--- src/rtl/pc_gen.sv ---
// Program-counter generator: sequential fetch, writeback-driven redirects with a
// one-entry pending slot for stalled fetch, and trap capture (trap/epc/trap_cause are registered).
module pc_gen #(
    parameter int unsigned     XLEN      = 32,
    parameter logic [XLEN-1:0] RESET_VEC = '0,
    parameter logic [XLEN-1:0] TRAP_VEC  = '0,
    parameter int unsigned     IALIGN    = 32
) (
    input  logic            clk,
    input  logic            rst,
    input  logic            fetch_ready,
    input  logic            wb_valid,
    input  logic [1:0]      jmp_op,
    input  logic            cmp,
    input  logic [XLEN-1:0] target,
    input  logic            fault,
    output logic [XLEN-1:0] pc,
    output logic            pc_valid,
    output logic            trap,
    output logic [1:0]      trap_cause,
    output logic [XLEN-1:0] epc
);

    typedef enum logic [1:0] {
        OP_SEQ = 2'd0,
        OP_JMP = 2'd1,
        OP_BR  = 2'd2,
        OP_ILL = 2'd3
    } op_e;

    typedef enum logic [1:0] {
        CAUSE_NONE     = 2'd0,
        CAUSE_FAULT    = 2'd1,
        CAUSE_ILLEGAL  = 2'd2,
        CAUSE_MISALIGN = 2'd3
    } cause_e;

    logic            pend_vld;
    logic [XLEN-1:0] pend_addr;

    logic            taken;
    logic            misaligned;
    cause_e          cause;
    logic            trap_event;
    logic            redirect;
    logic [XLEN-1:0] redirect_addr;
    logic            fetch_go;
    logic [XLEN-1:0] next_pc;

    // Redirect decode; cause priority is fault > illegal op > misaligned target.
    always_comb begin
        taken         = 1'b0;
        misaligned    = 1'b0;
        cause         = CAUSE_NONE;
        trap_event    = 1'b0;
        redirect      = 1'b0;
        redirect_addr = target;
        fetch_go      = 1'b0;
        next_pc       = pc;

        if (wb_valid) begin
            taken      = (jmp_op == OP_JMP) || ((jmp_op == OP_BR) && cmp);
            misaligned = (IALIGN == 16) ? target[0] : (target[1:0] != 2'b00);
            if (fault) begin
                cause = CAUSE_FAULT;
            end else if (jmp_op == OP_ILL) begin
                cause = CAUSE_ILLEGAL;
            end else if (taken && misaligned) begin
                cause = CAUSE_MISALIGN;
            end
        end

        trap_event    = (cause != CAUSE_NONE);
        redirect      = trap_event || taken;
        redirect_addr = trap_event ? TRAP_VEC : target;

        // The pc is frozen during the single post-reset cycle with pc_valid low.
        fetch_go = fetch_ready && pc_valid;
        if (fetch_go) begin
            if (redirect) begin
                next_pc = redirect_addr;
            end else if (pend_vld) begin
                next_pc = pend_addr;
            end else begin
                next_pc = pc + XLEN'(4);
            end
        end
    end

    // State registers: pc, pending redirect slot, trap capture.
    always_ff @(posedge clk) begin
        if (rst) begin
            pc         <= RESET_VEC;
            pc_valid   <= 1'b0;
            pend_vld   <= 1'b0;
            pend_addr  <= '0;
            trap       <= 1'b0;
            trap_cause <= 2'b00;
            epc        <= '0;
        end else begin
            pc_valid <= 1'b1;
            pc       <= next_pc;
            trap     <= trap_event;
            if (trap_event) begin
                epc        <= pc;
                trap_cause <= cause;
            end
            if (fetch_go) begin
                pend_vld <= 1'b0;
            end else if (redirect) begin
                pend_vld  <= 1'b1;
                pend_addr <= redirect_addr;
            end
        end
    end

endmodule
--- config.mk ---
export PLATFORM = asap7
export DESIGN_NAME = pc_gen
export DESIGN_NICKNAME = d
export VERILOG_FILES = /design/src/rtl/pc_gen.sv
export SDC_FILE = /design/constraint.sdc
export NUM_CORES = 1
export LEC_CHECK = 0
export ABC_AREA = 0
export BUFFER_PORTS_ARGS = -buffer_cell BUFx2_ASAP7_75t_R
export CAP_MARGIN = 20
export CORE_MARGIN = 2.5
export CORE_UTILIZATION = 35
export CORNER = TC
export DETAILED_ROUTE_END_ITERATION = 6
export GPL_TIMING_DRIVEN = 0
export MAX_ROUTING_LAYER = M5
export SETUP_SLACK_MARGIN = 50.0
export SLEW_MARGIN = 20
export SYNTH_ARGS = -nofsm -noshare
export SYNTH_HDL_FRONTEND = slang
export SYNTH_SLANG_ARGS = --single-unit
--- constraint.sdc ---
# times in ps, capacitances in fF
create_clock -name clk -period 290 [get_ports clk]
set_input_delay 14.5 -clock clk [delete_from_list [all_inputs] [get_ports clk]]
set_output_delay 14.5 -clock clk [all_outputs]
set_load 3 [all_outputs]
--- asap7_excerpts/config.mk ---
# Excerpt of asap7/config.mk
# The design's config.mk overrides what is set with ?=.
export DONT_USE_CELLS          = *x1p*_ASAP7* *xp*_ASAP7*
export DONT_USE_CELLS          += SDF* ICG*
export PLACE_DENSITY ?= 0.60
export MIN_ROUTING_LAYER       ?= M2
export MIN_CLK_ROUTING_LAYER   ?= M4
export MAX_ROUTING_LAYER       ?= M7
--- asap7_excerpts/tech.lef ---
# Excerpt of asap7/lef/asap7_tech_1x_201209.lef
LAYER M1
  TYPE ROUTING ;
  DIRECTION VERTICAL ;
  PITCH 0.036 ;
  WIDTH 0.018 ;
END M1
LAYER M2
  TYPE ROUTING ;
  DIRECTION HORIZONTAL ;
  WIDTH 0.018 ;
  PITCH 0.045 0.036 ;
END M2
LAYER M3
  TYPE ROUTING ;
  DIRECTION VERTICAL ;
  PITCH 0.036 ;
  WIDTH 0.018 ;
END M3
LAYER M4
  TYPE ROUTING ;
  DIRECTION HORIZONTAL ;
  PITCH 0.048 ;
  WIDTH 0.024 ;
END M4
LAYER M5
  TYPE ROUTING ;
  DIRECTION VERTICAL ;
  PITCH 0.048 ;
  WIDTH 0.024 ;
END M5
LAYER M6
  TYPE ROUTING ;
  DIRECTION HORIZONTAL ;
  PITCH 0.064 ;
  WIDTH 0.032 ;
END M6
LAYER M7
  TYPE ROUTING ;
  DIRECTION VERTICAL ;
  PITCH 0.064 ;
  WIDTH 0.032 ;
  TYPE ROUTING ;
  DIRECTION VERTICAL ;
END M7
# Excerpt of asap7/lef/asap7sc7p5t_28_R_1x_220121a.lef
SITE asap7sc7p5t
  CLASS CORE ;
  SIZE 0.054 BY 0.270 ;
END asap7sc7p5t
--- asap7_excerpts/setRC.tcl ---
# Excerpt of asap7/setRC.tcl
# kohm/um and fF/um, for estimates until the routed wires are extracted.
set_layer_rc -layer M2 -resistance 4.62311E-02 -capacitance 1.84542E-01
set_layer_rc -layer M3 -resistance 3.63251E-02 -capacitance 1.53955E-01
set_layer_rc -layer M4 -resistance 2.03083E-02 -capacitance 1.89434E-01
set_layer_rc -layer M5 -resistance 1.93005E-02 -capacitance 1.71593E-01
set_layer_rc -layer M6 -resistance 1.18619E-02 -capacitance 1.76146E-01
set_layer_rc -layer M7 -resistance 1.25311E-02 -capacitance 1.47030E-01
set_wire_rc -signal -resistance 3.23151E-02 -capacitance 1.73323E-01
set_wire_rc -clock -resistance 5.13971E-02 -capacitance 1.44549E-01
--- asap7_excerpts/cells.lib ---
/* Parts of the Liberty data used for synthesis and timing (excerpt, values as in the source). It
   holds, for a selection of cell families, the type with the most total area after synthesis (run
   1). Some cells of the worst setup path after synthesis (run 1) are included. Some of that path's
   arcs have their delay table, with only the index points near the path's slews and loads. The
   other tables are samples, cut to their first index points. All files have the units and
   conditions of the first. Everything else is left out. */
/* asap7/lib/NLDM/asap7sc7p5t_AO_RVT_TT_nldm_211120.lib.gz */
library (asap7sc7p5t_AO_RVT_TT_nldm_211120) {
  delay_model : table_lookup;
  capacitive_load_unit (1,ff);
  leakage_power_unit : "1pW";
  time_unit : "1ps";
  voltage_unit : "1V";
  nom_temperature : 25;
  nom_voltage : 0.7;
  operating_conditions (PVT_0P7V_25C) {
    process : 1;
    temperature : 25;
    voltage : 0.7;
  }
  cell (AO22x1_ASAP7_75t_R) {
    area : 0.13122;
    leakage_power () {
      value : 109.675;
    }
    pin (Y) {
      direction : output;
      function : "(A1 * A2) + (B1 * B2)";
    }
    pin (A1) {
      direction : input;
      capacitance : 0.373286;
    }
    pin (A2) {
      direction : input;
      capacitance : 0.408576;
    }
    pin (B1) {
      direction : input;
      capacitance : 0.396932;
    }
    pin (B2) {
      direction : input;
      capacitance : 0.423442;
    }
  }
}
/* asap7/lib/NLDM/asap7sc7p5t_INVBUF_RVT_TT_nldm_220122.lib.gz */
library (asap7sc7p5t_INVBUF_RVT_TT_nldm_211120) {
  lu_table_template (delay_template_7x7_x1) {
    variable_1 : input_net_transition;
    variable_2 : total_output_net_capacitance;
  }
  cell (BUFx6f_ASAP7_75t_R) {
    area : 0.1458;
    pin (Y) {
      direction : output;
      function : "A";
      timing () {
        related_pin : "A";
        timing_sense : positive_unate;
        timing_type : combinational;
        cell_fall (delay_template_7x7_x1) {
          index_1 ("10, 20");
          index_2 ("2.88, 5.76, 11.52");
          values ( \
            "17.6858, 19.9362, 23.7036", \
            "21.2604, 23.4789, 27.2467" \
          );
        }
      }
    }
    pin (A) {
      direction : input;
      capacitance : 1.20287;
    }
  }
  cell (INVx1_ASAP7_75t_R) {
    area : 0.04374;
    leakage_power () {
      value : 51.1588;
    }
    pin (Y) {
      direction : output;
      function : "!A";
    }
    pin (A) {
      direction : input;
      capacitance : 0.619928;
    }
  }
}
/* asap7/lib/NLDM/asap7sc7p5t_OA_RVT_TT_nldm_211120.lib.gz */
library (asap7sc7p5t_OA_RVT_TT_nldm_211120) {
  lu_table_template (delay_template_7x7_x1) {
    variable_1 : input_net_transition;
    variable_2 : total_output_net_capacitance;
  }
  cell (OA211x2_ASAP7_75t_R) {
    area : 0.11664;
    leakage_power () {
      value : 158.446;
    }
    pin (Y) {
      direction : output;
      function : "(A1 * B * C) + (A2 * B * C)";
    }
    pin (A1) {
      direction : input;
      capacitance : 0.488092;
    }
    pin (A2) {
      direction : input;
      capacitance : 0.516908;
    }
    pin (B) {
      direction : input;
      capacitance : 0.393812;
    }
    pin (C) {
      direction : input;
      capacitance : 0.404454;
    }
  }
  cell (OA21x2_ASAP7_75t_R) {
    area : 0.10206;
    pin (Y) {
      direction : output;
      function : "(A1 * B) + (A2 * B)";
      timing () {
        related_pin : "A1";
        timing_sense : positive_unate;
        timing_type : combinational;
        cell_rise (delay_template_7x7_x1) {
          index_1 ("10, 20, 40, 80");
          index_2 ("1.44, 2.88");
          values ( \
            "22.5516, 26.2269", \
            "25.8528, 29.4723", \
            "31.4207, 35.1185", \
            "39.0918, 42.889" \
          );
        }
      }
    }
    pin (A1) {
      direction : input;
      capacitance : 0.554684;
    }
    pin (A2) {
      direction : input;
      capacitance : 0.584891;
    }
    pin (B) {
      direction : input;
      capacitance : 0.572654;
    }
  }
}
/* asap7/lib/NLDM/asap7sc7p5t_SEQ_RVT_TT_nldm_220123.lib */
library (asap7sc7p5t_SEQ_RVT_TT_nldm_220123) {
  lu_table_template (delay_template_7x7) {
    variable_1 : input_net_transition;
    variable_2 : total_output_net_capacitance;
  }
  power_lut_template (passive_power_template_7x1) {
    variable_1 : input_transition_time;
  }
  cell (DFFHQNx1_ASAP7_75t_R) {
    area : 0.2916;
    leakage_power () {
      value : 229.737;
    }
    pin (QN) {
      direction : output;
      function : "IQN";
      timing () {
        related_pin : "CLK";
        timing_sense : non_unate;
        timing_type : rising_edge;
        cell_fall (delay_template_7x7) {
          index_1 ("5, 10");
          index_2 ("2.88, 5.76");
          values ( \
            "58.9449, 71.3712", \
            "60.6831, 73.1098" \
          );
        }
      }
    }
    pin (CLK) {
      direction : input;
      capacitance : 0.474736;
      internal_power () {
        when : "(!D * !QN)";
        fall_power (passive_power_template_7x1) {
          index_1 ("5, 10");
          values ( \
            "0.573837, 0.570405" \
          );
        }
      }
    }
    pin (D) {
      direction : input;
      capacitance : 0.558822;
    }
    ff (IQN,IQNN) {
      clocked_on : "CLK";
      next_state : "!D";
    }
  }
}
/* asap7/lib/NLDM/asap7sc7p5t_SIMPLE_RVT_TT_nldm_211120.lib.gz */
library (asap7sc7p5t_SIMPLE_RVT_TT_nldm_211120) {
  lu_table_template (delay_template_7x7_x1) {
    variable_1 : input_net_transition;
    variable_2 : total_output_net_capacitance;
  }
  cell (NOR3x1_ASAP7_75t_R) {
    area : 0.16038;
    pin (Y) {
      direction : output;
      function : "(!A * !B * !C)";
      timing () {
        related_pin : "C";
        timing_sense : negative_unate;
        timing_type : combinational;
        cell_rise (delay_template_7x7_x1) {
          index_1 ("10, 20");
          index_2 ("1.44, 2.88");
          values ( \
            "16.3987, 22.1315", \
            "18.8082, 24.5645" \
          );
        }
      }
    }
    pin (A) {
      direction : input;
      capacitance : 1.31584;
    }
    pin (B) {
      direction : input;
      capacitance : 1.27821;
    }
    pin (C) {
      direction : input;
      capacitance : 1.2352;
    }
  }
  cell (OR3x1_ASAP7_75t_R) {
    area : 0.08748;
    pin (Y) {
      direction : output;
      function : "(A) + (B) + (C)";
      timing () {
        related_pin : "A";
        timing_sense : positive_unate;
        timing_type : combinational;
        cell_fall (delay_template_7x7_x1) {
          index_1 ("10, 20");
          index_2 ("0.72, 1.44");
          values ( \
            "26.7856, 30.3813", \
            "29.6559, 33.2429" \
          );
        }
      }
      timing () {
        related_pin : "C";
        timing_sense : positive_unate;
        timing_type : combinational;
        cell_fall (delay_template_7x7_x1) {
          index_1 ("20, 40, 80");
          index_2 ("0.72, 1.44");
          values ( \
            "31.1625, 34.7543", \
            "34.8504, 38.4776", \
            "40.131, 43.9123" \
          );
        }
      }
    }
    pin (A) {
      direction : input;
      capacitance : 0.591509;
    }
    pin (B) {
      direction : input;
      capacitance : 0.553062;
    }
    pin (C) {
      direction : input;
      capacitance : 0.553348;
    }
  }
}
# == Word level (Yosys, flattened, before mapping) ==
# Index checks and enable logic that the tools add are counted.
# W data, S select, Z words.
# word_totals
regBits,101
elab_cells,30
input_bits,40
out_inout_bits,68
# op_classes
bitwise,1
addsub,1
n_mux,9
eq_ne,3
reduce_logical,9
# op_table
operator,n
$mux W32,3
$add A32 B3 Y32 const B,1
$mux W2,4
$eq A2 B2 Y1 const B,2
$reduce_bool A2 Y1,2
$logic_and A1 B1 Y1,3
$eq A2 B1 Y1 const B,1
$logic_or A1 B1 Y1,2
$mux W1,2
$reduce_and A2 Y1,1
$reduce_or A2 Y1,1
$not A1 Y1,1

# == Logic depth before layout (Yosys ltp) ==
# Gate-level depths: netlist (run 1).
# logic_depth
depth_word,11
depth_mapped,8
ltp_nobuf,6

# == Worst setup path before layout (run 1) ==
# Ideal clock, no wire load.
# synth_timing
path_kind,flip-flop to flip-flop
startpoint,register pc[6]
endpoint,register pc[24]
period_less_slack_ps,324.5
required_ps,269.8
path_stages_with_launch,9
setup_time_ps,20.2
n_path_buf,2
t_arrival_ps,304.3
setup_slack_ps,-34.5
cell_sequence,DFFHQNx1 OR5x1 OR3x1 BUFx6f OR3x1 BUFx6f NOR3x1 OA21x2 OA211x2
# synth_between
elab_chain_cells,3
# synth_rtl
item,line,source
from (decl),17,"output logic [XLEN-1:0] pc,"
from (signal assigned),102,pc <= next_pc;
$add A32 B3 Y32,85,next_pc = pc + XLEN'(4);
$mux W32,82,end else if (pend_vld) begin
$mux W32,80,if (redirect) begin
# Every way passes these cells.
# A chain may end at the register's enable or synchronous reset.

# == Worst setup path in the final report (run 1) ==
# layout_timing
startpoint,register pc[4]
endpoint,register pc[25]
# The elaborated chain is that of the path after synthesis.

# == Use of the excerpt's cells after synthesis (run 1) ==
# synth_cells_by_type
cell,n,total_area_um2
DFFHQNx1,101,29.452
OA211x2,54,6.299
AO22x1,36,4.724
INVx1,104,4.549
OA21x2,26,2.654
OR3x1,15,1.312
NOR3x1,2,0.321
BUFx6f,2,0.292
other types (19),203,20.310
total,543,69.911

# == Slew, load and delay along the worst setup path after synthesis (run 1) ==
# Ideal clock, no wire load.
# synth_path_start
path_kind,flip-flop to flip-flop
launch_clock_arrival_ps,0.0
# synth_arcs
cell,arc,edges,input_transition_ps,load_cap_fF,arc_delay_ps
DFFHQNx1,CLK -> QN,rise -> fall,0.0,3.33,59.1
OR5x1,E -> Y,fall -> fall,37.8,3.68,66.4
OR3x1,C -> Y,fall -> fall,36.8,1.20,36.7
BUFx6f,A -> Y,fall -> fall,15.6,6.76,22.6
OR3x1,A -> Y,fall -> fall,12.4,1.20,29.9
BUFx6f,A -> Y,fall -> fall,15.5,6.43,22.3
NOR3x1,C -> Y,fall -> rise,12.1,1.77,18.2
OA21x2,A1 -> Y,rise -> rise,25.4,0.52,25.0
OA211x2,A2 -> Y,rise -> rise,8.7,0.56,24.1
# synth_capture
t_arrival_ps,304.3
required_ps,269.8
setup_slack_ps,-34.5

==> impl_metrics.toml, run 1 <==
[power]
clkPwrFrac = 0.273
power_frac_comb = 0.221
power.density_nw_per_um2 = 9480
leakage_nw = 84.7
internal_power_mw = 0.634
switching_share = 0.282
switchingPower_mw = 0.249
power_mw = 0.883
ir_drop_mv = 2.97
pwr-share-seq = 0.507

[placed_design]
io_buffers = 106
dp.cells = 751
routabilityCongestion = 0.621
dpl.hpwl_um = 1510

[timing]
slew_headroom = 0.793
fin_setup_tns_ps = -174
clock_skew_ps = 5.37
slew_viol_final = 0
worstMarginPinSlew_ps = 66.2
timing.final.crit_share = 1.07
hold_violations = 0
timing.fmax_mhz = 3220
rsz0062_at_grt = "yes"
setup_viol = 16
setup_slack_ps = -20.8
min_period_ps = 311

[critical_path]
cp_top_family = "simple AND/OR/NAND/NOR gates"
cp_max_fo = 9
cp_slowest_cell = "DFFHQNx1"
r2r_slack_ps = -21
crit_path_end_kind = "flip-flop"
cp.depth = 8
worstPathArrival_ps = 374
worstPathCellList = "OR5x1, OR3x1, BUFx6f, OR3x1, BUFx6f, OA21x2, AO21x1, OA211x2"
critPathLaunchType = "flip-flop"
rr_worst_depth = 8
crit_type = "flip-flop to flip-flop"
max_stage_delay_ps = 57
crit_buf_inv = 2
critPathRequiredTime_ps = 354

[finish]
layout_common_cells = "229 x BUFx2, 102 x INVx1, 101 x DFFHQNx1, 54 x OA211x2, 39 x NAND2x1"
areaGrowthSynthToFinish_pct = 33.2
layout-drive-gt1-share = 0.498
final_common_cell = "BUFx2"
diodes = 0
instances_no_fill = 893
fin_nets = 826

[logic_synthesis]
ys_seq_area_frac = 0.421
ys_seq_elements = 101
syn_inst = 543
syn_nets = 583
synth_ff_type = "DFFHQNx1"
synth_area_per_cell_sq_um = 0.129
ys_types = 27
yosys_warnings = 1
async_reset_ff_frac = 0
syn_area_sq_um = 69.9

[route]
drtAntennaViolNets = 0
routed_via_density = 6.74
vias = 6021
routed_wl_um = 1980
drc_errors = 0
post_drt_wl_per_cell_um = 2.22
drtIter0Drc = 123
first_pass_iters = 4

[cts]
clk_latency_ps = 67
htreeDepth = 3
cts_buffers = 9
clock_sinks = 101
path_clk_slew_ps = 30
cts_root_buffer = "BUFx4"
clockBufferDepth = 2
cts_tree = "built"

[floorplanning]
fp-row-count = 51
start_util = 0.360
fp.coreArea_sq_um = 194
die_y_um = 19.1
io_pins = 108
dieArea_sq_um = 366
die_x_um = 19.1

[min_path]
hold_depth = 4
hold_path.class = "input port to flip-flop"

[status]
violations = "negative setup slack"
run_status = "complete, but fails checks"

[grt]
gr-total-overflow = 0
grt_pass1_vias = 5306
grt_use_total = 0.0833
grt_max_degree = 16
grt_pass1_wl_um = 2960

[job]
max_cap_violations = 0
per-stage QoR:
step | util | area [sq um] | worst slack [ps] | hold WS, ps
finish | 0.480 | 93.1 | -20.8 | 3.28
floorplan | - | 70.1 | -29.7 | 23.6
CTS | 0.471 | 91.4 | -17.1 | 0.0214
global placement | 0.416 | 80.8 | -54.3 | 41.7
detailed placement | 0.416 | 80.8 | -57.6 | 41.8
global route | 0.480 | 93.1 | -22.4 | 0.0514
cell usage after synthesis (2+ instances only):
master | count | area [sq um]
AO22x1 | 36 | 4.72
BUFx6f | 2 | 0.292
AO221x1 | 24 | 3.50
XNOR2x1 | 2 | 0.350
AND2x2 | 8 | 0.700
AO21x1 | 27 | 2.36
DFFHQNx1 | 101 | 29.5
AOI221x1 | 2 | 0.408
NOR2x1 | 9 | 0.787
OA211x2 | 54 | 6.30
BUFx2 | 36 | 2.62
AND4x1 | 3 | 0.306
OR2x2 | 7 | 0.612
OA21x2 | 26 | 2.65
AOI21x1 | 2 | 0.233
NOR3x1 | 2 | 0.321
AND3x1 | 12 | 1.05
OR5x1 | 3 | 0.350
OR3x1 | 15 | 1.31
INVx1 | 104 | 4.55
OAI21x1 | 9 | 1.05
OR4x1 | 10 | 1.02
XNOR2x2 | 6 | 0.962
NAND2x1 | 40 | 3.50
registers in the layout, summed over array words and instances (netlist names):
register	cells
epc	32
pc	32
pc_valid	1
pend_addr	32
pend_vld	1
trap	1
trap_cause	2
worst paths after layout:
| path | from | end |
|---|---|---|
| setup reg to reg | pc[4] | pc[25] |
| setup / recovery | pc[4] | pc[25] |
| hold reg to reg | pend_addr[12] | pend_addr[12] |
| hold / removal | target[28] | pend_addr[28] |
worst register-to-register path: stages, from the launching register on:
cell and delay [ps]:
DFFHQNx1 57, OR5x1 57, OR3x1 36, BUFx6f 23, OR3x1 32, BUFx6f 23, OA21x2 26, AO21x1 19
OA211x2 35
cell families (layout without fill, tap and decap cells):
group           Yosys count  in the layout  share of synthesized area
flops                   101            101                      0.421
compound gates          182            182                      0.308
buf+inv                 142            390                      0.107
simple gates            109            109                      0.142
xor+xnor                  9              9                     0.0211
layout make-up:
cell class / instances / area, sq um
Fill cell: 1047 / 101
Multi-Input combinational cell: 300 / 33.3
Sequential cell: 101 / 29.5
Timing Repair Buffer: 232 / 17.9
Inverter: 104 / 4.58
Buffer: 38 / 3.12
Tap cell: 102 / 2.97
Clock buffer: 14 / 1.63
Clock inverter: 2 / 0.146
metal layers:
layer | GRT usage | wire length [um]
M2 | 0.142 | 781
M3 | 0.125 | 926
M4 | 0.0202 | 173
M5 | 0.0254 | 101
M6 | - | 0
M7 | - | 0
what timing repair did:
item	CTS	global route
gates resized for setup	12	7
pin swaps	12	13
hold endpoints to repair	44	4
setup buffers	21	14
hold buffers	87	4
setup endpoints to repair	55	29
power by group through the flow:
stage / combinational, mW / sequential [mW] / clock (mW)
2_1_floorplan: 0.114 / 0.465 / 0
3_3_place_gp: 0.162 / 0.468 / 0
3_5_place_dp: 0.163 / 0.468 / 0
4_1_cts: 0.191 / 0.448 / 0.243
5_1_grt: 0.205 / 0.449 / 0.255
6_report: 0.195 / 0.448 / 0.241
Power figures use the tool's default switching activity.
==> inputs of run 2 (changes only) <==
Settings changed: CELL_PAD_IN_SITES_DETAIL_PLACEMENT set to 1, CELL_PAD_IN_SITES_GLOBAL_PLACEMENT set to 2, CORE_UTILIZATION 35 to 32, PLACE_DENSITY_LB_ADDON set to 0.1.
==> run 2 against run 1 <==
Die area rose by 6.9%. Count of clock-buffer cells in the layout rose by 1. Critical endpoint unchanged. The run still ends with negative setup slack unresolved. Sequential power barely moved. Wire length rose by 9.7%. Combinational power barely moved. Cell count fell by 0.78%. Clock skew fell by 0.39 ps. Sequential share of layout area rose by 0.35 points. Worst setup slack improved by 1.4 ps. Global-route usage rose by 0.28 points. Highest routed layer unchanged. Flip-flop and latch count did not move.
==> impl_metrics.toml, run 2 (synthesis gave the netlist of run 1 again) <==
[timing]
worstMarginPinSlew_ps = 72.6
hold_violations = 0
min_period_ps = 309
finalHoldWorstSlack_ps = 3.29
setup_viol = 16
fin_setup_tns_ps = -175
timing.fmax_mhz = 3230
setup_slack_ps = -19.4
clock_skew_ps = 4.98
slew_headroom = 0.773
slew_viol_final = 0
timing.final.crit_share = 1.07
rsz0062_at_grt = "yes"

[grt]
grt_pass1_vias = 5593
grt_use_total = 0.0861
grt_pass1_wl_um = 3220
grt_max_degree = 15
gr-total-overflow = 0

[finish]
layout_common_cells = "224 x BUFx2, 102 x INVx1, 100 x DFFHQNx1, 54 x OA211x2, 39 x NAND2x1"
reg.largest.list = "epc: 32 flops, pc: 32 flops, pend_addr: 32 flops"
layout-drive-gt1-share = 0.492
diodes = 0
final_common_cell = "BUFx2"
instances_no_fill = 886
areaGrowthSynthToFinish_pct = 31.8
fin_nets = 814
final_area_sq_um = 92.2

[placed_design]
place_area_sq_um = 81.0
dpl.hpwl_um = 1620
dp.cells = 757
io_buffers = 106
routabilityCongestion = 0.602

[power]
ir_drop_mv = 2.96
leakage_nw = 82.9
power_mw = 0.872
power.density_nw_per_um2 = 9460

[critical_path]
cp_max_fo = 8
cp_slowest_cell = "DFFHQNx1"
crit_buf_inv = 2
critPathRequiredTime_ps = 352
crit_type = "flip-flop to flip-flop"
critPathLaunchType = "flip-flop"
rr_worst_depth = 8
r2r_slack_ps = -19
cp_top_family = "simple AND/OR/NAND/NOR gates"
crit_path_end_kind = "flip-flop"
worstPathArrival_ps = 372
worstPathCellList = "OR5x1, OR3x1, BUFx6f, OR3x1, BUFx6f, OA21x2, AO21x1, OA211x2"
cp.depth = 8
max_stage_delay_ps = 58

[cts]
clock_sinks = 101
cts_root_buffer = "BUFx4"
path_clk_slew_ps = 30
cts_tree = "built"
htreeDepth = 3
clk_latency_ps = 67
cts_buffers = 9
clockBufferDepth = 2

[route]
first_pass_iters = 4
vias = 5937
drtAntennaViolNets = 0
wl_m3_um = 982
post_drt_wl_per_cell_um = 2.45
routed_wl_um = 2180
routed_via_density = 6.70
wl_m4_um = 183
wl_m2_um = 940
drtIter0Drc = 149
drc_errors = 0

[min_path]
hold_depth = 4
hold_path.class = "input port to flip-flop"

[floorplanning]
die_y_um = 19.8
start_util = 0.325
fp.coreArea_sq_um = 215
dieArea_sq_um = 391
fp-row-count = 54
io_pins = 108
die_x_um = 19.8

[status]
violations = "negative setup slack"
run_status = "complete, but fails checks"

[job]
max_cap_violations = 0
-- run 2: cell count changes in the layout (fill, tap and decap cells not counted), sizes merged --
cell  delta
BUF     -11
INV      -2
-- run 2: routing by layer --
| layer | track usage | part of all wire | vias up |
|---|---|---|---|
| M7 | - | 0 | - |
| M6 | - | 0 | 0 |
| M3 | 0.125 | 0.45 | 267 |
| M5 | 0.0177 | 0.032 | 0 |
| M4 | 0.0265 | 0.084 | 67 |
| M2 | 0.154 | 0.43 | 3266 |
| M1 | - | - | 2337 |
-- run 2: final timing paths --
| check | startpoint | endpoint |
|---|---|---|
| setup / recovery | pc[5] | pc[25] |
| hold / removal | target[13] | pend_addr[13] |
| setup reg to reg | pc[5] | pc[25] |
| hold reg to reg | pend_addr[7] | pend_addr[7] |
-- run 2: worst reg2reg max path: stages (launching register included) --
cell and delay [ps]:
DFFHQNx1 58, OR5x1 56, OR3x1 35, BUFx6f 22, OR3x1 32, BUFx6f 23
OA21x2 26, AO21x1 19, OA211x2 34
-- run 2: area by class of cell --
type	count	area, sq um
tap	108	3.15
fill	1465	123
multi-input combinational	300	33.4
sequential	101	29.5
clock buffer	15	1.62
buffer	38	3.19
inverter	104	4.58
timing repair buffer	220	16.7
-- run 2: per-stage QoR --
| step | utilization | worst slack, ps |
|---|---|---|
| floorplan | - | -29.7 |
| global placement | 0.377 | -56.8 |
| detailed placement | 0.377 | -56.5 |
| CTS | 0.424 | -20.0 |
| global route | 0.429 | -27.9 |
| finish | 0.429 | -19.4 |
-- run 2: power breakdown --
group	internal (mW)	leakage [nW]	switching, mW
sequential	0.434	22.6	0.0139
clock	0.0962	1.93	0.135
combinational	0.0929	58.4	0.0990
-- run 2: timing repair --
action	CTS	global route
hold buffers	83	4
pin swaps	15	11
setup buffers	23	4
endpoints found under the setup margin	57	50
endpoints found under the hold margin	43	4
gates resized for setup	11	8
==> inputs of run 3 (changes only) <==
Settings changed: ABC_AREA 0 to 1, CORE_UTILIZATION 32 to 33.
==> run 3 against run 2 <==
The flow now finishes without violations. Flip-flop and latch count is the same. Worst setup slack gained 44 ps. Register-to-register slack gained 44 ps. Sequential power is essentially flat. Count of clock-buffer cells in the layout shrank 1. Non-clock buffer count shrank 19. Die area grew 16%. Largest cell class unchanged. Critical endpoint is now pc[17]. Clock power grew 26%. Cell count grew 20%.
==> impl_metrics.toml, run 3 <==
[finish]
final_common_cell = "BUFx2"
layout-drive-gt1-share = 0.406
areaGrowthSynthToFinish_pct = 24.8
diodes = 0
multiInputGateArea_sq_um = 51.0
instances_no_fill = 1059
fin_nets = 976
fillers = 1724
final_core_util = 0.424
reg.largest.list = "epc: 32 flops, pc: 32 flops, pend_addr: 32 flops"
seq_area_sq_um = 29.5
final_area_sq_um = 110
layout_common_cells = "187 x BUFx2, 109 x INVx1, 99 x DFFHQNx1, 98 x NAND2x1, 72 x AOI21x1"

[critical_path]
r2r-start = "pc[7]"
crit_path_end_kind = "flip-flop"
r2r_slack_ps = 25
critPathLaunchType = "flip-flop"
cp_max_fo = 4
worstPathArrival_ps = 321
crit_type = "flip-flop to flip-flop"
critPathLaunch = "pc[7]"
rr_worst_depth = 8
crit_end = "pc[17]"
critPathRequiredTime_ps = 346
reg2reg_to = "pc[17]"

[route]
wl_m3_um = 1110
first_pass_iters = 3
wl_m2_um = 1130
routed_wl_um = 2460
drtAntennaViolNets = 0
vias = 6710
post_drt_wl_per_cell_um = 2.33
wl_m4_um = 172
routed_via_density = 6.34
drc_errors = 0
drtIter0Drc = 86

[power]
ir_drop_mv = 2.81
internal_power_mw = 0.686
power_frac_comb = 0.258
power_mw = 1.00
leakage_nw = 97.1
pwr-share-seq = 0.450
power.density_nw_per_um2 = 9110
clkPwrFrac = 0.292
switchingPower_mw = 0.315
switching_share = 0.314

[logic_synthesis]
ys_seq_area_frac = 0.334
synth_top_area_frac = 0.334
yosys.area_share.adder = 0
async_reset_ff_frac = 0
synth_area_per_cell_sq_um = 0.120
yosys-top-cells-count = "110 x INVx1, 103 x NAND2x1, 101 x DFFHQNx1"
syn_inst = 736
yosys_warnings = 1
synth-compound-area-share = 0.298
synth_comb_area_leader = "compound AO/OA/AOI/OAI gates"
yosysMostFrequentCell = "INVx1"
syn_area_sq_um = 88.0
yosysTopAreaCell = "DFFHQNx1"
synth_xor_area_frac = 0.0364
ys_top_cells_by_area = "DFFHQNx1 33%, NAND2x1 10%, AOI21x1 9.5%, OAI21x1 9.1%, OA21x2 7.7%"
synthSimpleGateAreaFrac = 0.230
syn_nets = 776
synth_ff_type = "DFFHQNx1"
ys_seq_elements = 101
ys_types = 25

[timing]
rsz0062_at_grt = "yes"
timing.fmax_mhz = 3770
min_period_ps = 265
setup_viol = 0
timing.final.crit_share = 0.915
setup_slack_ps = 24.7
slew_viol_final = 0
clock_skew_ps = 6.58
fin_setup_tns_ps = 0
hold_violations = 0
worstMarginPinSlew_ps = 120
finalHoldWorstSlack_ps = 1.89
slew_headroom = 0.625

[placed_design]
routabilityCongestion = 0.626
place_area_sq_um = 99.5
dp_slack_ps = -7.63
dpl.hpwl_um = 1950
dp.cells = 960
io_buffers = 106

[cts]
path_clk_slew_ps = 32
clock_sinks = 101
clk_latency_ps = 70
cts_tree = "built"
htreeDepth = 3
cts_buffers = 9
clockBufferDepth = 2
cts_root_buffer = "BUFx4"

[floorplanning]
die_x_um = 21.3
fp.coreArea_sq_um = 259
dieArea_sq_um = 455
fp-row-count = 59
io_pins = 108
start_util = 0.340
die_y_um = 21.3

[grt]
grt_pass1_wl_um = 3750
grt_max_degree = 17
grt_pass1_vias = 6578
gr-total-overflow = 0
grt_use_total = 0.0845

[job]
max_cap_violations = 0

[status]
run_status = "completed"

[min_path]
hold_path.class = "input port to flip-flop"
run 3: worst min path at each step:
| stage | from | end | slack, ps | depth (start not counted) |
|---|---|---|---|---|
| final | target[20] | pend_addr[20] | 2 | 5 |
| after global routing | target[20] | pend_addr[20] | 0.3 | 5 |
| after CTS | target[6] | pend_addr[6] | 0.08 | 5 |
| after detailed placement | fault | trap_cause[1] | 49 | 3 |
| after global placement | fault | trap_cause[1] | 48 | 3 |
| after floorplan | fault | trap_cause[1] | 28 | 2 |
run 3: repair_timing:
| action | CTS | global route |
|---|---|---|
| hold buffers | 43 | 3 |
| resized for setup | 15 | 4 |
| setup buffers | 32 | 5 |
| hold endpoints to repair | 62 | 3 |
| setup endpoints to repair | 23 | 26 |
| pin swaps | 27 | 17 |
run 3: cells by family (layout without fill, tap and decap cells):
kind of cell              Yosys count  after routing
DFF                               101            101
and+or+nand+nor                   212            212
buffers and inverters             162            367
xor gates and xnor gates           20             20
AOI/OAI and AO/OA                 241            241
run 3: metal layers:
layer | share of wire | GRT usage
M7 | 0 | -
M2 | 0.46 | 0.155
M5 | 0.022 | 0.0122
M3 | 0.45 | 0.124
M4 | 0.070 | 0.0240
M6 | 0 | -
run 3: cell type report:
| class | instances | area share |
|---|---|---|
| Buffer | 50 | 0.0369 |
| Clock buffer | 14 | 0.0187 |
| Clock inverter | 2 | 0.00199 |
| Inverter | 112 | 0.0450 |
| Multi-Input combinational cell | 473 | 0.464 |
| Sequential cell | 101 | 0.268 |
| Tap cell | 118 | 0.0313 |
| Timing Repair Buffer | 189 | 0.134 |
run 3: power groups by stage:
stage	sequential [mW]	combinational (mW)	clock (mW)
global route	0.452	0.273	0.309
detailed placement	0.471	0.237	0
floorplan	0.468	0.178	0
global placement	0.470	0.235	0
finish	0.450	0.258	0.293
CTS	0.451	0.261	0.299
run 3: critical path, stage by stage, from the launching register on:
cell	delay (ps)
DFFHQNx2	70
NOR2x1	20
NAND2x1	26
NOR2x2	27
NAND2x2	26
NOR2x2	18
XOR2x2	37
NAND2x1	11
AOI21x1	13
